### src/rtl/fwd_sel_if.sv
// ID-to-EX hazard/forwarding bundle: ID fields, freeze/squash controls, stall and EX-slot state.
// The slave modport is the controller; master is the pipeline side driving ID.
interface fwd_sel_if #(
  parameter int REG_ADDR_W = 5
);
  logic                  id_valid;
  logic [REG_ADDR_W-1:0] id_rs;
  logic [REG_ADDR_W-1:0] id_rt;
  logic                  id_uses_rt;
  logic [REG_ADDR_W-1:0] id_rd;
  logic                  id_reg_write;
  logic                  id_mem_read;
  logic                  ext_stall;
  logic                  flush;
  logic                  stall_o;
  logic [1:0]            sel_a;
  logic [1:0]            sel_b;
  logic                  ex_valid;
  logic [REG_ADDR_W-1:0] ex_rd;
  logic                  ex_reg_write;

  modport master (
    output id_valid, id_rs, id_rt, id_uses_rt, id_rd, id_reg_write, id_mem_read,
    output ext_stall, flush,
    input  stall_o, sel_a, sel_b, ex_valid, ex_rd, ex_reg_write
  );

  modport slave (
    input  id_valid, id_rs, id_rt, id_uses_rt, id_rd, id_reg_write, id_mem_read,
    input  ext_stall, flush,
    output stall_o, sel_a, sel_b, ex_valid, ex_rd, ex_reg_write
  );
endinterface

### src/rtl/fwd_sel_pipe.sv
// EX operand-mux select/forwarding controller with load-use stall FSM; sel/EX registered (1 cycle), stall_o combinational.
// ext_stall freezes all state, flush squashes ID and aborts a stall; FWD_STATS_EN adds fwd/stall counters.
module fwd_sel_pipe #(
  parameter int REG_ADDR_W        = 5,
  parameter int LOAD_STALL_CYCLES = 2,
  parameter int CNT_W             = 16
) (
  input  logic             Clk,
  input  logic             Rst_n,
  fwd_sel_if.slave         io
`ifdef FWD_STATS_EN
  ,
  output logic [CNT_W-1:0] fwd_count,
  output logic [CNT_W-1:0] stall_count
`endif
);

  typedef enum logic {RUN, STALL} state_e;

  localparam logic [1:0] SEL_REG  = 2'b00;
  localparam logic [1:0] SEL_FWD  = 2'b01;
  localparam logic [1:0] SEL_ZERO = 2'b10;
  localparam logic [1:0] CNT_INIT = (LOAD_STALL_CYCLES > 1) ? 2'(LOAD_STALL_CYCLES - 2) : 2'd0;

  state_e                state_q, state_d;
  logic [1:0]            cnt_q, cnt_d;
  logic                  ex_valid_q, ex_valid_d;
  logic [REG_ADDR_W-1:0] ex_rd_q, ex_rd_d;
  logic                  ex_reg_write_q, ex_reg_write_d;
  logic                  ex_mem_read_q, ex_mem_read_d;
  logic [1:0]            sel_a_q, sel_a_d;
  logic [1:0]            sel_b_q, sel_b_d;

  logic                  ld_use;
  logic                  stall;
  logic                  take_id;
  logic                  make_bubble;
  logic [1:0]            fwd_a;
  logic [1:0]            fwd_b;

  assign ld_use = io.id_valid && ex_valid_q && ex_mem_read_q && (ex_rd_q != '0) &&
                  ((ex_rd_q == io.id_rs) || (io.id_uses_rt && (ex_rd_q == io.id_rt)));
  assign stall  = !io.flush && ((state_q == STALL) || ((state_q == RUN) && ld_use));

  // The instruction currently in EX moves to MEM at this edge, so it is the forwarding source.
  always_comb begin
    fwd_a = SEL_REG;
    fwd_b = SEL_REG;
    if (io.id_rs == '0) begin
      fwd_a = SEL_ZERO;
    end else if (ex_valid_q && ex_reg_write_q && (ex_rd_q == io.id_rs)) begin
      fwd_a = SEL_FWD;
    end
    if (!io.id_uses_rt) begin
      fwd_b = SEL_REG;
    end else if (io.id_rt == '0) begin
      fwd_b = SEL_ZERO;
    end else if (ex_valid_q && ex_reg_write_q && (ex_rd_q == io.id_rt)) begin
      fwd_b = SEL_FWD;
    end
  end

  always_comb begin
    state_d        = state_q;
    cnt_d          = cnt_q;
    ex_valid_d     = ex_valid_q;
    ex_rd_d        = ex_rd_q;
    ex_reg_write_d = ex_reg_write_q;
    ex_mem_read_d  = ex_mem_read_q;
    sel_a_d        = sel_a_q;
    sel_b_d        = sel_b_q;
    take_id        = 1'b0;
    make_bubble    = 1'b0;

    if (io.flush) begin
      make_bubble = 1'b1;
      state_d     = RUN;
      cnt_d       = 2'd0;
    end else if (!io.ext_stall) begin
      if (stall) begin
        make_bubble = 1'b1;
        if (state_q == RUN) begin
          // A single-cycle stall needs no FSM state: the bubble itself clears ld_use.
          if (LOAD_STALL_CYCLES > 1) begin
            state_d = STALL;
            cnt_d   = CNT_INIT;
          end
        end else if (cnt_q == 2'd0) begin
          state_d = RUN;
        end else begin
          cnt_d = cnt_q - 2'd1;
        end
      end else if (io.id_valid) begin
        take_id = 1'b1;
      end else begin
        make_bubble = 1'b1;
      end
    end

    if (make_bubble) begin
      ex_valid_d     = 1'b0;
      ex_rd_d        = '0;
      ex_reg_write_d = 1'b0;
      ex_mem_read_d  = 1'b0;
      sel_a_d        = SEL_ZERO;
      sel_b_d        = SEL_ZERO;
    end else if (take_id) begin
      ex_valid_d     = 1'b1;
      ex_rd_d        = io.id_rd;
      ex_reg_write_d = io.id_reg_write;
      ex_mem_read_d  = io.id_mem_read;
      sel_a_d        = fwd_a;
      sel_b_d        = fwd_b;
    end
  end

  always_ff @(posedge Clk or negedge Rst_n) begin
    if (!Rst_n) begin
      state_q        <= RUN;
      cnt_q          <= 2'd0;
      ex_valid_q     <= 1'b0;
      ex_rd_q        <= '0;
      ex_reg_write_q <= 1'b0;
      ex_mem_read_q  <= 1'b0;
      sel_a_q        <= SEL_ZERO;
      sel_b_q        <= SEL_ZERO;
    end else begin
      state_q        <= state_d;
      cnt_q          <= cnt_d;
      ex_valid_q     <= ex_valid_d;
      ex_rd_q        <= ex_rd_d;
      ex_reg_write_q <= ex_reg_write_d;
      ex_mem_read_q  <= ex_mem_read_d;
      sel_a_q        <= sel_a_d;
      sel_b_q        <= sel_b_d;
    end
  end

  assign io.stall_o      = stall;
  assign io.sel_a        = sel_a_q;
  assign io.sel_b        = sel_b_q;
  assign io.ex_valid     = ex_valid_q;
  assign io.ex_rd        = ex_rd_q;
  assign io.ex_reg_write = ex_reg_write_q;

`ifdef FWD_STATS_EN
  localparam logic [CNT_W-1:0] CNT_ONE = 1;

  logic [CNT_W-1:0] fwd_cnt_q, fwd_cnt_d;
  logic [CNT_W-1:0] stall_cnt_q, stall_cnt_d;

  // take_id already excludes ext_stall and flush cycles, so both counters hold on a freeze.
  always_comb begin
    fwd_cnt_d   = fwd_cnt_q;
    stall_cnt_d = stall_cnt_q;
    if (take_id && ((fwd_a == SEL_FWD) || (fwd_b == SEL_FWD)) && !(&fwd_cnt_q)) begin
      fwd_cnt_d = fwd_cnt_q + CNT_ONE;
    end
    if (stall && !io.ext_stall && !(&stall_cnt_q)) begin
      stall_cnt_d = stall_cnt_q + CNT_ONE;
    end
  end

  always_ff @(posedge Clk or negedge Rst_n) begin
    if (!Rst_n) begin
      fwd_cnt_q   <= '0;
      stall_cnt_q <= '0;
    end else begin
      fwd_cnt_q   <= fwd_cnt_d;
      stall_cnt_q <= stall_cnt_d;
    end
  end

  assign fwd_count   = fwd_cnt_q;
  assign stall_count = stall_cnt_q;
`endif

endmodule

### src/flat_wrapper.sv
// flat-port wrapper written by rule: the top's interface ports become plain ports
module fwd_sel_pipe_flat 
#(
  parameter int REG_ADDR_W        = 5,
  parameter int LOAD_STALL_CYCLES = 2,
  parameter int CNT_W             = 16
)
  (Clk, Rst_n, io_id_valid, io_id_rs, io_id_rt, io_id_uses_rt, io_id_rd, io_id_reg_write, io_id_mem_read, io_ext_stall, io_flush, io_stall_o, io_sel_a, io_sel_b, io_ex_valid, io_ex_rd, io_ex_reg_write);
  fwd_sel_if #(.REG_ADDR_W(REG_ADDR_W)) io_i ();
  input  logic Clk;
  input  logic Rst_n;
  input wire logic [$bits(io_i.id_valid)-1:0] io_id_valid;
  input wire logic [$bits(io_i.id_rs)-1:0] io_id_rs;
  input wire logic [$bits(io_i.id_rt)-1:0] io_id_rt;
  input wire logic [$bits(io_i.id_uses_rt)-1:0] io_id_uses_rt;
  input wire logic [$bits(io_i.id_rd)-1:0] io_id_rd;
  input wire logic [$bits(io_i.id_reg_write)-1:0] io_id_reg_write;
  input wire logic [$bits(io_i.id_mem_read)-1:0] io_id_mem_read;
  input wire logic [$bits(io_i.ext_stall)-1:0] io_ext_stall;
  input wire logic [$bits(io_i.flush)-1:0] io_flush;
  output wire logic [$bits(io_i.stall_o)-1:0] io_stall_o;
  output wire logic [$bits(io_i.sel_a)-1:0] io_sel_a;
  output wire logic [$bits(io_i.sel_b)-1:0] io_sel_b;
  output wire logic [$bits(io_i.ex_valid)-1:0] io_ex_valid;
  output wire logic [$bits(io_i.ex_rd)-1:0] io_ex_rd;
  output wire logic [$bits(io_i.ex_reg_write)-1:0] io_ex_reg_write;
  assign io_i.id_valid = io_id_valid;
  assign io_i.id_rs = io_id_rs;
  assign io_i.id_rt = io_id_rt;
  assign io_i.id_uses_rt = io_id_uses_rt;
  assign io_i.id_rd = io_id_rd;
  assign io_i.id_reg_write = io_id_reg_write;
  assign io_i.id_mem_read = io_id_mem_read;
  assign io_i.ext_stall = io_ext_stall;
  assign io_i.flush = io_flush;
  assign io_stall_o = io_i.stall_o;
  assign io_sel_a = io_i.sel_a;
  assign io_sel_b = io_i.sel_b;
  assign io_ex_valid = io_i.ex_valid;
  assign io_ex_rd = io_i.ex_rd;
  assign io_ex_reg_write = io_i.ex_reg_write;
  fwd_sel_pipe #(.REG_ADDR_W(REG_ADDR_W), .LOAD_STALL_CYCLES(LOAD_STALL_CYCLES), .CNT_W(CNT_W)) u_core (.Clk(Clk), .Rst_n(Rst_n), .io(io_i));
endmodule
### config.mk
export PLATFORM = ihp-sg13g2
export DESIGN_NAME = fwd_sel_pipe_flat
export DESIGN_NICKNAME = d
export VERILOG_FILES = /design/src/rtl/fwd_sel_if.sv /design/src/rtl/fwd_sel_pipe.sv /design/src/flat_wrapper.sv
export SDC_FILE = /design/constraint.sdc
export NUM_CORES = 1
export LEC_CHECK = 0
export BUFFER_PORTS_ARGS = -buffer_cell sg13g2_buf_2
export CAP_MARGIN = 10
export CORE_UTILIZATION = 36
export CTS_CLUSTER_SIZE = 4
export DETAILED_ROUTE_END_ITERATION = 16
export REMOVE_ABC_BUFFERS = 1
export SYNTH_ARGS = -nofsm -noshare
export SYNTH_HDL_FRONTEND = slang
export SYNTH_SLANG_ARGS = --single-unit
### constraint.sdc
create_clock -name Clk -period 1.7 [get_ports Clk]
set_input_delay 0.255 -clock Clk [delete_from_list [all_inputs] [get_ports Clk]]
set_output_delay 0.255 -clock Clk [all_outputs]
set_load 0.02 [all_outputs]
==> results of run 1 <==
[kinds of logic after synthesis]
kind of cell / Yosys count / synth area share [%]
xor gates and xnor gates: 10 / 9.47
DFF: 15 / 47.9
AOI/OAI and AO/OA: 20 / 12.0
and+or+nand+nor: 43 / 25.3
buffers and inverters: 13 / 5.33
[registers in the layout, indices dropped and copies added, names as in the netlist]
register	count
u_core.cnt_q	2
u_core.ex_mem_read_q	1
u_core.io.ex_rd	5
u_core.io.ex_reg_write	1
u_core.io.ex_valid	1
u_core.io.sel_a	2
u_core.io.sel_b	2
u_core.state_q	1
[how the worst max path moves through the flow]
stage	endpoint	slack, ns
floorplan	u_core.io.sel_b[1]	0.46
global placement	u_core.io.ex_reg_write	0.38
detailed placement	u_core.io.ex_rd[3]	0.31
CTS	io_stall_o	0.25
global route	io_stall_o	0.12
finish	io_stall_o	0.28
[synth_stat cells]
master / count / share of area, %
a22oi_1: 1 / 0.71
xor2_1: 9 / 8.5
and2_1: 2 / 1.2
dfrbpq_1: 15 / 48
nand3b_1: 1 / 0.83
buf_1: 1 / 0.47
nor4_2: 1 / 1.4
xnor2_1: 1 / 0.95
or4_1: 2 / 1.9
nor3_1: 3 / 1.8
a21oi_1: 3 / 1.8
nor2_1: 3 / 1.4
o21ai_1: 16 / 9.5
nand4_1: 1 / 0.71
nor4_1: 3 / 2.1
nand3_1: 1 / 0.59
inv_1: 11 / 3.9
nand2_1: 17 / 8.0
nand2b_1: 3 / 1.8
buf_4: 1 / 0.95
nor2b_1: 6 / 3.6
[power breakdown]
part           internal (mW)  switching [mW]  total [mW]
combinational         0.0334          0.0379      0.0713
sequential             0.488         0.00675       0.494
clock                 0.0597          0.0766       0.136
total                  0.581           0.121       0.702
[layout make-up]
type / count / area [um2] / share of cell area [%]
clock inverters: 1 / 5.44 / 0.288
clock buffers: 5 / 45.4 / 2.40
multi-input cells: 73 / 717 / 37.9
flip-flops and latches: 15 / 735 / 38.8
inverters: 11 / 59.9 / 3.16
repair buffers: 37 / 330 / 17.4
[worst max-delay path, cell delays in order, from the launching register on]
cell      delay [ns]
dfrbpq_1        0.23
xor2_1          0.13
nor4_2          0.17
a22oi_1         0.18
o21ai_1         0.14
buf_2           0.13
[metrics by stage]
stage	setup slack (ns)	cells	hold slack, ns
floorplan	0.456	99	0.262
global placement	0.385	136	0.271
detailed placement	0.312	136	0.272
CTS	0.254	142	0.235
global route	0.117	142	0.227
finish	0.276	142	0.235
[routing by layer]
metal | track usage, % | vias up
Metal4 | 0 | 0
Metal5 | 0 | -
Metal1 | - | 428
Metal3 | 7.54 | 10
Metal2 | 14.0 | 363
==> flow_summary.toml, run 1 <==
[route]
wl_metal4_um = 28
ant_nets = 0
firstDrtPassIters = 4
top_layer = "Metal4"
wl_per_cell_um = 23.1
num_vias = 801
metal3_length_um = 1340
vias_per_cell = 5.64
drtIter0Drc = 47
wl_um = 3280
wl_metal2_um = 1910
drcViolationCount = 0

[yosys]
synth.avg_cell_area_um2 = 15.2
synthesis.area_um2 = 1530
synth_cell_types = 21
synth_seq_area_share_pct = 47.9
synth-seq-cells = 15
postSynthCellCount = 101
yosysWarningCount = 1

[grt]
grt_usage_pct = 5.19
overflow = 0
antenna_found_initial = 0
grt_start_max_net_pins = 9
grt_pass1_vias = 837
grt_pass1_wl_um = 5360

[power_and_ir_drop]
total_power_uw = 702
power-per-cell-area_nw_per_um2 = 371
ir_drop_mv = 2.01
p_leak_nw = 133

[sta]
drv_fanout = 0
drv_slew = 0
fin_skew_ns = 0.00227
tns_ns = 0
slew_headroom_pct = 89.6
rsz0062_at_grt = "false"
worst_pin_slew_ns = 0.261
period_minus_slack_ns = 1.42
period_share_pct = 83.7
setup_viol = 0
fmax_mhz = 702
hold_violations = 0

[min_path]
hold_class = "input pin to register"
hold_end = "u_core.cnt_q[0]"
hp-start = "io_flush"
min_path_cells = 2

[clock_tree]
cts.reportedPaths.clkPinSlew_ns = 0.05
clk_latency_ns = 0.18
htreeDepth = 2
cts_sinks = 15
tritoncts = "done"
cts_setup_buffers = 0
cts-hold-fix-buffers = 0
cts_buffers = 5
clockBufferDepth = 2
cts_resized = 0
cts-root-buf = "buf_2"

[die]
die_y_um = 100
start_util_pct = 39.1
row_count = 16
dieArea_um2 = 10100
num_io_pins = 35
core_um2 = 3920
die_w_um = 100
nWellTaps = 0

[layout]
post-route-util_pct = 48.3
stdcell_area_um2 = 1890
n_fill_cell = 248
diodes = 0
drive_above_1_share_pct = 28.2
nNetsFinal = 166
most-common-layout-cells = "buf_2 (39), nand2_1 (17), o21ai_1 (16), dfrbpq_1 (15), inv_1 (12)"
mostFrequentLayoutCell = "buf_2"
syn_to_final_growth_pct = 23.4

[worst_setup_path]
crit_path_start = "u_core.io.ex_rd[1]"
crit_path_max_fanout = 5
required_ns = 1.44
critPathKind = "register to output port"
worstReg2RegEnd = "u_core.io.ex_rd[3]"
startpoint_type = "register"
critPathCaptureType = "output port"
worst-r2r-cell-count = 6
r2r_setup_slack_ns = 0.39
critical_path_arrival_ns = 1.17
r2r-start = "u_core.io.ex_rd[1]"

[placement]
place_hpwl_um = 2670
portBuffers = 34
placed_cell_area_um2 = 1840
place_congestion = 0.494

[run_status]
outcome = "completed"

[job]
max-cap-violations = 0
Note: power is estimated with default switching activity, not from simulation.
==> inputs of run 2 (changes only) <==
==> constraint.sdc (replaced) <==
create_clock -name Clk -period 1.3 [get_ports Clk]
set_input_delay 0.195 -clock Clk [delete_from_list [all_inputs] [get_ports Clk]]
set_output_delay 0.195 -clock Clk [all_outputs]
set_load 0.02 [all_outputs]
==> flow_summary.toml, run 2 (synthesized netlist as in run 1, its figures left out) <==
[run_status]
outcome = "completed"

[route]
drcViolationCount = 0
ant_nets = 0
firstDrtPassIters = 3
wl_metal2_um = 2060
vias_per_cell = 5.32
wl_metal4_um = 39
wl_per_cell_um = 22.4
metal3_length_um = 1370
drtIter0Drc = 62
wl_um = 3470
num_vias = 825

[die]
dieArea_um2 = 10100
num_io_pins = 35
nWellTaps = 0
row_count = 16
die_y_um = 100
die_w_um = 100
core_um2 = 3920
start_util_pct = 39.1

[sta]
period_share_pct = 96.8
drv_slew = 0
fmax_mhz = 795
period_minus_slack_ns = 1.26
drv_fanout = 0
slew_headroom_pct = 87.6
hold_violations = 0
timing.hold.ws_ns = 0.180
fin_skew_ns = 0.00273
tns_ns = 0
worst_pin_slew_ns = 0.312
setup_viol = 0
rsz0062_at_grt = "true"
fin_ws_ns = 0.0418

[clock_tree]
tritoncts = "done"
cts-hold-fix-buffers = 0
htreeDepth = 2
clk_latency_ns = 0.18
cts.reportedPaths.clkPinSlew_ns = 0.05
cts-root-buf = "buf_2"
cts_buffers = 5
clockBufferDepth = 2
cts_sinks = 15

[placement]
place_ws_ns = 0.0399
portBuffers = 34
dp_cells = 137
place_hpwl_um = 2690
placed_cell_area_um2 = 1850
place_congestion = 0.493

[worst_setup_path]
worstReg2RegEnd = "u_core.io.sel_b[0]"
crit_top_cell = "buf_1"
crit_chain = "xor2_1, nor4_2, buf_1, buf_1, buf_1, buf_1, buf_1, buf_1, buf_1, nand4_1, nand2_1"
critPathCaptureType = "register"
critical_path_arrival_ns = 1.32
cp_num_cells = 11
slowest_stage = "dfrbpq_2"
crit_family = "buffers and inverters"
r2r_setup_slack_ns = 0.04
critPathKind = "register to register"
path_buf_inv = 7
required_ns = 1.36
startpoint_type = "register"
crit_path_max_fanout = 5
worst-r2r-cell-count = 11
crit_path_max_incr_delay_ns = 0.22
r2r-start = "u_core.io.ex_rd[1]"

[grt]
overflow = 0
grt_usage_pct = 5.22
grt_pass1_wl_um = 5440
grt_use_metal4_pct = 0
grt.busiest_layer = "Metal2"
grt_pass1_vias = 884
metal2_usage_pct = 13.9
grt_start_max_net_pins = 9
gr-usage-metal3_pct = 7.72
antenna_found_initial = 0

[layout]
post-route-util_pct = 51.6
largest_reg_flops = 5
nNetsFinal = 179
drive_above_1_share_pct = 31.6
mostFrequentLayoutCell = "buf_2"
most-common-layout-cells = "buf_2 (40), nand2_1 (17), o21ai_1 (16), buf_1 (13), inv_1 (12)"
instances_no_fill = 155
stdcell_area_um2 = 2020
n_fill_cell = 244
syn_to_final_growth_pct = 32.0
diodes = 0

[power_and_ir_drop]
power-per-cell-area_nw_per_um2 = 460
p_leak_nw = 126
ir_drop_mv = 3.60
total_power_uw = 930

[min_path]
hold_class = "input pin to register"
min_path_cells = 3
hold_end = "u_core.io.ex_rd[3]"
hp-start = "io_id_rd[3]"

[job]
max-cap-violations = 0
-- run 2: power breakdown --
group | total [mW] | internal (mW) | switching (mW)
Combinational | 0.103 | 0.0511 | 0.0518
Sequential | 0.649 | 0.640 | 0.00937
Clock | 0.178 | 0.0781 | 0.100
Total | 0.930 | 0.769 | 0.161
-- run 2: timing repair --
item / in CTS / in global routing
setup buffers: 1 / 11
setup endpoints to repair: 1 / 9
pin swaps: 1 / 6
gates cloned: 0 / 0
resized for setup: 0 / 8
-- run 2: area by class of cell --
class	instances	area, um2	share of cell area [%]
clock inverters	1	5.44	0.269
repair buffers	50	441	21.8
multi-input cells	73	728	36.0
inverters	11	59.9	2.96
clock buffers	5	45.4	2.24
flip-flops and latches	15	744	36.8
-- run 2: worst max path at each step --
stage                       start                     end  slack (ns)
5_1_grt        u_core.io.ex_rd[3]              io_stall_o       -0.05
4_1_cts        u_core.io.ex_rd[4]              io_stall_o        0.02
3_3_place_gp          io_id_rt[1]  u_core.io.ex_reg_write        0.09
3_5_place_dp          io_id_rt[1]      u_core.io.ex_rd[4]        0.04
2_1_floorplan  u_core.io.ex_rd[4]      u_core.io.sel_b[1]        0.06
6_report       u_core.io.ex_rd[1]      u_core.io.sel_b[0]        0.04
-- run 2: layer usage --
| layer | part of all wire [%] | up-vias |
|---|---|---|
| Metal4 | 1.1 | 0 |
| Metal5 | 0 | - |
| Metal1 | - | 452 |
| Metal2 | 59 | 365 |
| Metal3 | 40 | 8 |
-- run 2: worst reg2reg max path, delay by kind of cell, from the launching register on --
| kind | cells | stage delay, ns |
|---|---|---|
| XOR/XNOR | 1 | 0.12 |
| buffers and inverters | 7 | 0.49 |
| flip-flops | 1 | 0.22 |
| AND/OR/NAND/NOR | 3 | 0.31 |
==> inputs of run 3 (changes only) <==
--- a/config.mk
+++ b/config.mk
@@ -5,8 +5,10 @@
 export SDC_FILE = /design/constraint.sdc
 export NUM_CORES = 1
 export LEC_CHECK = 0
+export ABC_AREA = 1
 export BUFFER_PORTS_ARGS = -buffer_cell sg13g2_buf_2
 export CAP_MARGIN = 10
+export CORE_MARGIN = 24
 export CORE_UTILIZATION = 36
 export CTS_CLUSTER_SIZE = 4
 export DETAILED_ROUTE_END_ITERATION = 16
==> flow_summary.toml, run 3 <==
[power_and_ir_drop]
internal-power_uw = 780
power-per-cell-area_nw_per_um2 = 474
seq_power_share_pct = 68.5
pwr-share-comb_pct = 12.9
pwr-share-clk_pct = 18.6
p_leak_nw = 149
total_power_uw = 955
switchingPower_uw = 176
switching_share_pct = 18.4
ir_drop_mv = 5.17

[route]
drcViolationCount = 0
num_vias = 794
ant_nets = 0
wl_per_cell_um = 22.8
wl_um = 3550
drtIter0Drc = 39
vias_per_cell = 5.09
firstDrtPassIters = 4

[grt]
grt_pass1_vias = 860
grt_pass1_wl_um = 5590
antenna_found_initial = 0
grt_start_max_net_pins = 9
grt_usage_pct = 4.12
overflow = 0

[yosys]
yosysWarningCount = 1
synth_area_leaders = "dfrbpq_1 (45%), nand2_2 (8.1%), nand2_1 (6.7%), o21ai_1 (6.2%), nand3_1 (4.5%)"
netlist_top_cells_count = "dfrbpq_1 (15), nand2_1 (15), nand2_2 (12), o21ai_1 (11)"
synth_seq_area_share_pct = 45.4
synth.avg_cell_area_um2 = 14.5
synth-seq-cells = 15
synth_top_area_share_pct = 45.4
synth_cell_types = 21
synth_flop_cell = "dfrbpq_1"
synthesis.area_um2 = 1620
postSynthCellCount = 112
synth.largest_area_cell = "dfrbpq_1"

[layout]
syn_to_final_growth_pct = 24.4
n_fill_cell = 278
drive_above_1_share_pct = 41.7
diodes = 0
largest_reg_flops = 5
stdcell_area_um2 = 2020
mostFrequentLayoutCell = "buf_2"
instances_no_fill = 156
nNetsFinal = 180
most-common-layout-cells = "buf_2 (40), nand2_1 (15), nand2_2 (12), o21ai_1 (11), dfrbpq_1 (11)"
post-route-util_pct = 47.0

[sta]
slew_headroom_pct = 90.7
drv_slew = 0
setup_viol = 0
fin_ws_ns = 0.109
worst_pin_slew_ns = 0.233
hold_violations = 0
drv_fanout = 0
period_share_pct = 91.6
fin_skew_ns = 0.00377
period_minus_slack_ns = 1.19
fmax_mhz = 840

[clock_tree]
clk_latency_ns = 0.18
tritoncts = "done"
clockBufferDepth = 2
htreeDepth = 2
cts.reportedPaths.clkPinSlew_ns = 0.05
cts_buffers = 5
cts_sinks = 15
cts-root-buf = "buf_2"

[placement]
place_hpwl_um = 2980
dp_cells = 148
place_congestion = 0.483
place_ws_ns = 0.0593
placed_cell_area_um2 = 1930
portBuffers = 34

[worst_setup_path]
critPathKind = "register to output port"
worst-r2r-cell-count = 10
crit_top_cell = "nand2_2"
crit_family = "simple AND/OR/NAND/NOR gates"
required_ns = 1.11
startpoint_type = "register"
slowest_stage = "dfrbpq_1"
crit_path_max_fanout = 3
path_buf_inv = 1
critical_path_arrival_ns = 1.00
critPathCaptureType = "output port"
crit_chain = "xnor2_1, nand2_1, nor2b_1, nand2_2, nand2_2, nand2_2, nand2b_1, buf_2"
cp_num_cells = 8
crit_path_max_incr_delay_ns = 0.24

[die]
row_count = 17
dieArea_um2 = 13200
core_um2 = 4290
num_io_pins = 35
die_y_um = 115
nWellTaps = 0
die_w_um = 115
start_util_pct = 37.8

[min_path]
hold_class = "input pin to register"
min_path_cells = 3

[job]
max-cap-violations = 0

[run_status]
outcome = "completed"
run 3: what timing repair did:
action / 4_1_cts / 5_1_grt
setup endpoints to repair: 0 / 13
hold buffers: 0 / 0
setup buffers: 0 / 2
resized for setup: 0 / 6
run 3: power by group through the flow:
stage	clock network [mW]	logic, mW	registers [mW]
2_1_floorplan	0	0.0583	0.664
3_3_place_gp	0	0.121	0.660
3_5_place_dp	0	0.123	0.661
4_1_cts	0.186	0.123	0.652
5_1_grt	0.208	0.138	0.654
6_report	0.178	0.124	0.654
run 3: cell families after synthesis:
kind of cell | synth area share (%)
simple gates | 32.1
buf+inv | 7.84
flops | 45.4
compound gates | 7.50
xor+xnor | 7.17
run 3: worst reg2reg max path: stages, from the launching register on:
cell and delay (ns):
dfrbpq_1 0.22, inv_4 0.05, nand3_1 0.11, nor3_2 0.09, nor3_1 0.06, nand2_2 0.04
nand3_1 0.14, nor2b_2 0.09, buf_4 0.14, nand3_1 0.08, nand2_1 0.04
run 3: worst paths after layout:
path | from | endpoint | slack (ns)
worst min register to register | u_core.io.sel_a[0] | u_core.io.sel_a[0] | 0.30
worst max register to register | u_core.io.ex_rd[2] | u_core.io.sel_a[0] | 0.15
worst max-delay path | u_core.io.ex_rd[2] | io_stall_o | 0.11
max in group asynchronous | Rst_n | u_core.io.sel_b[0] | 0.73
worst min-delay path | io_id_mem_read | u_core.ex_mem_read_q | 0.17
min in group asynchronous | Rst_n | u_core.io.ex_rd[4] | 0.27
run 3: cell type report:
class                           instances  area (um2)  share of cell area [%]
Multi-Input combinational cell         80         766                    38.0
Inverter                               15        96.2                    4.77
Clock buffer                            5        45.4                    2.25
Sequential cell                        15         742                    36.8
Timing Repair Buffer                   40         361                    17.9
Clock inverter                          1        5.44                   0.270
run 3: per-layer routing:
layer	global-route usage, %	vias to the layer above	share of wire (%)	routed length, um
Metal1	-	453	-	-
Metal2	11.4	332	58	2070
Metal3	5.80	9	40	1440
Metal4	0	0	1.3	46
Metal5	0	-	0	0
run 3: per-stage QoR:
step / TNS (ns) / hold WS [ns]
4_1_cts: 0 / 0.164
6_report: 0 / 0.174
5_1_grt: -0.00819 / 0.153
3_3_place_gp: 0 / 0.284
3_5_place_dp: 0 / 0.287
2_1_floorplan: 0 / 0.275
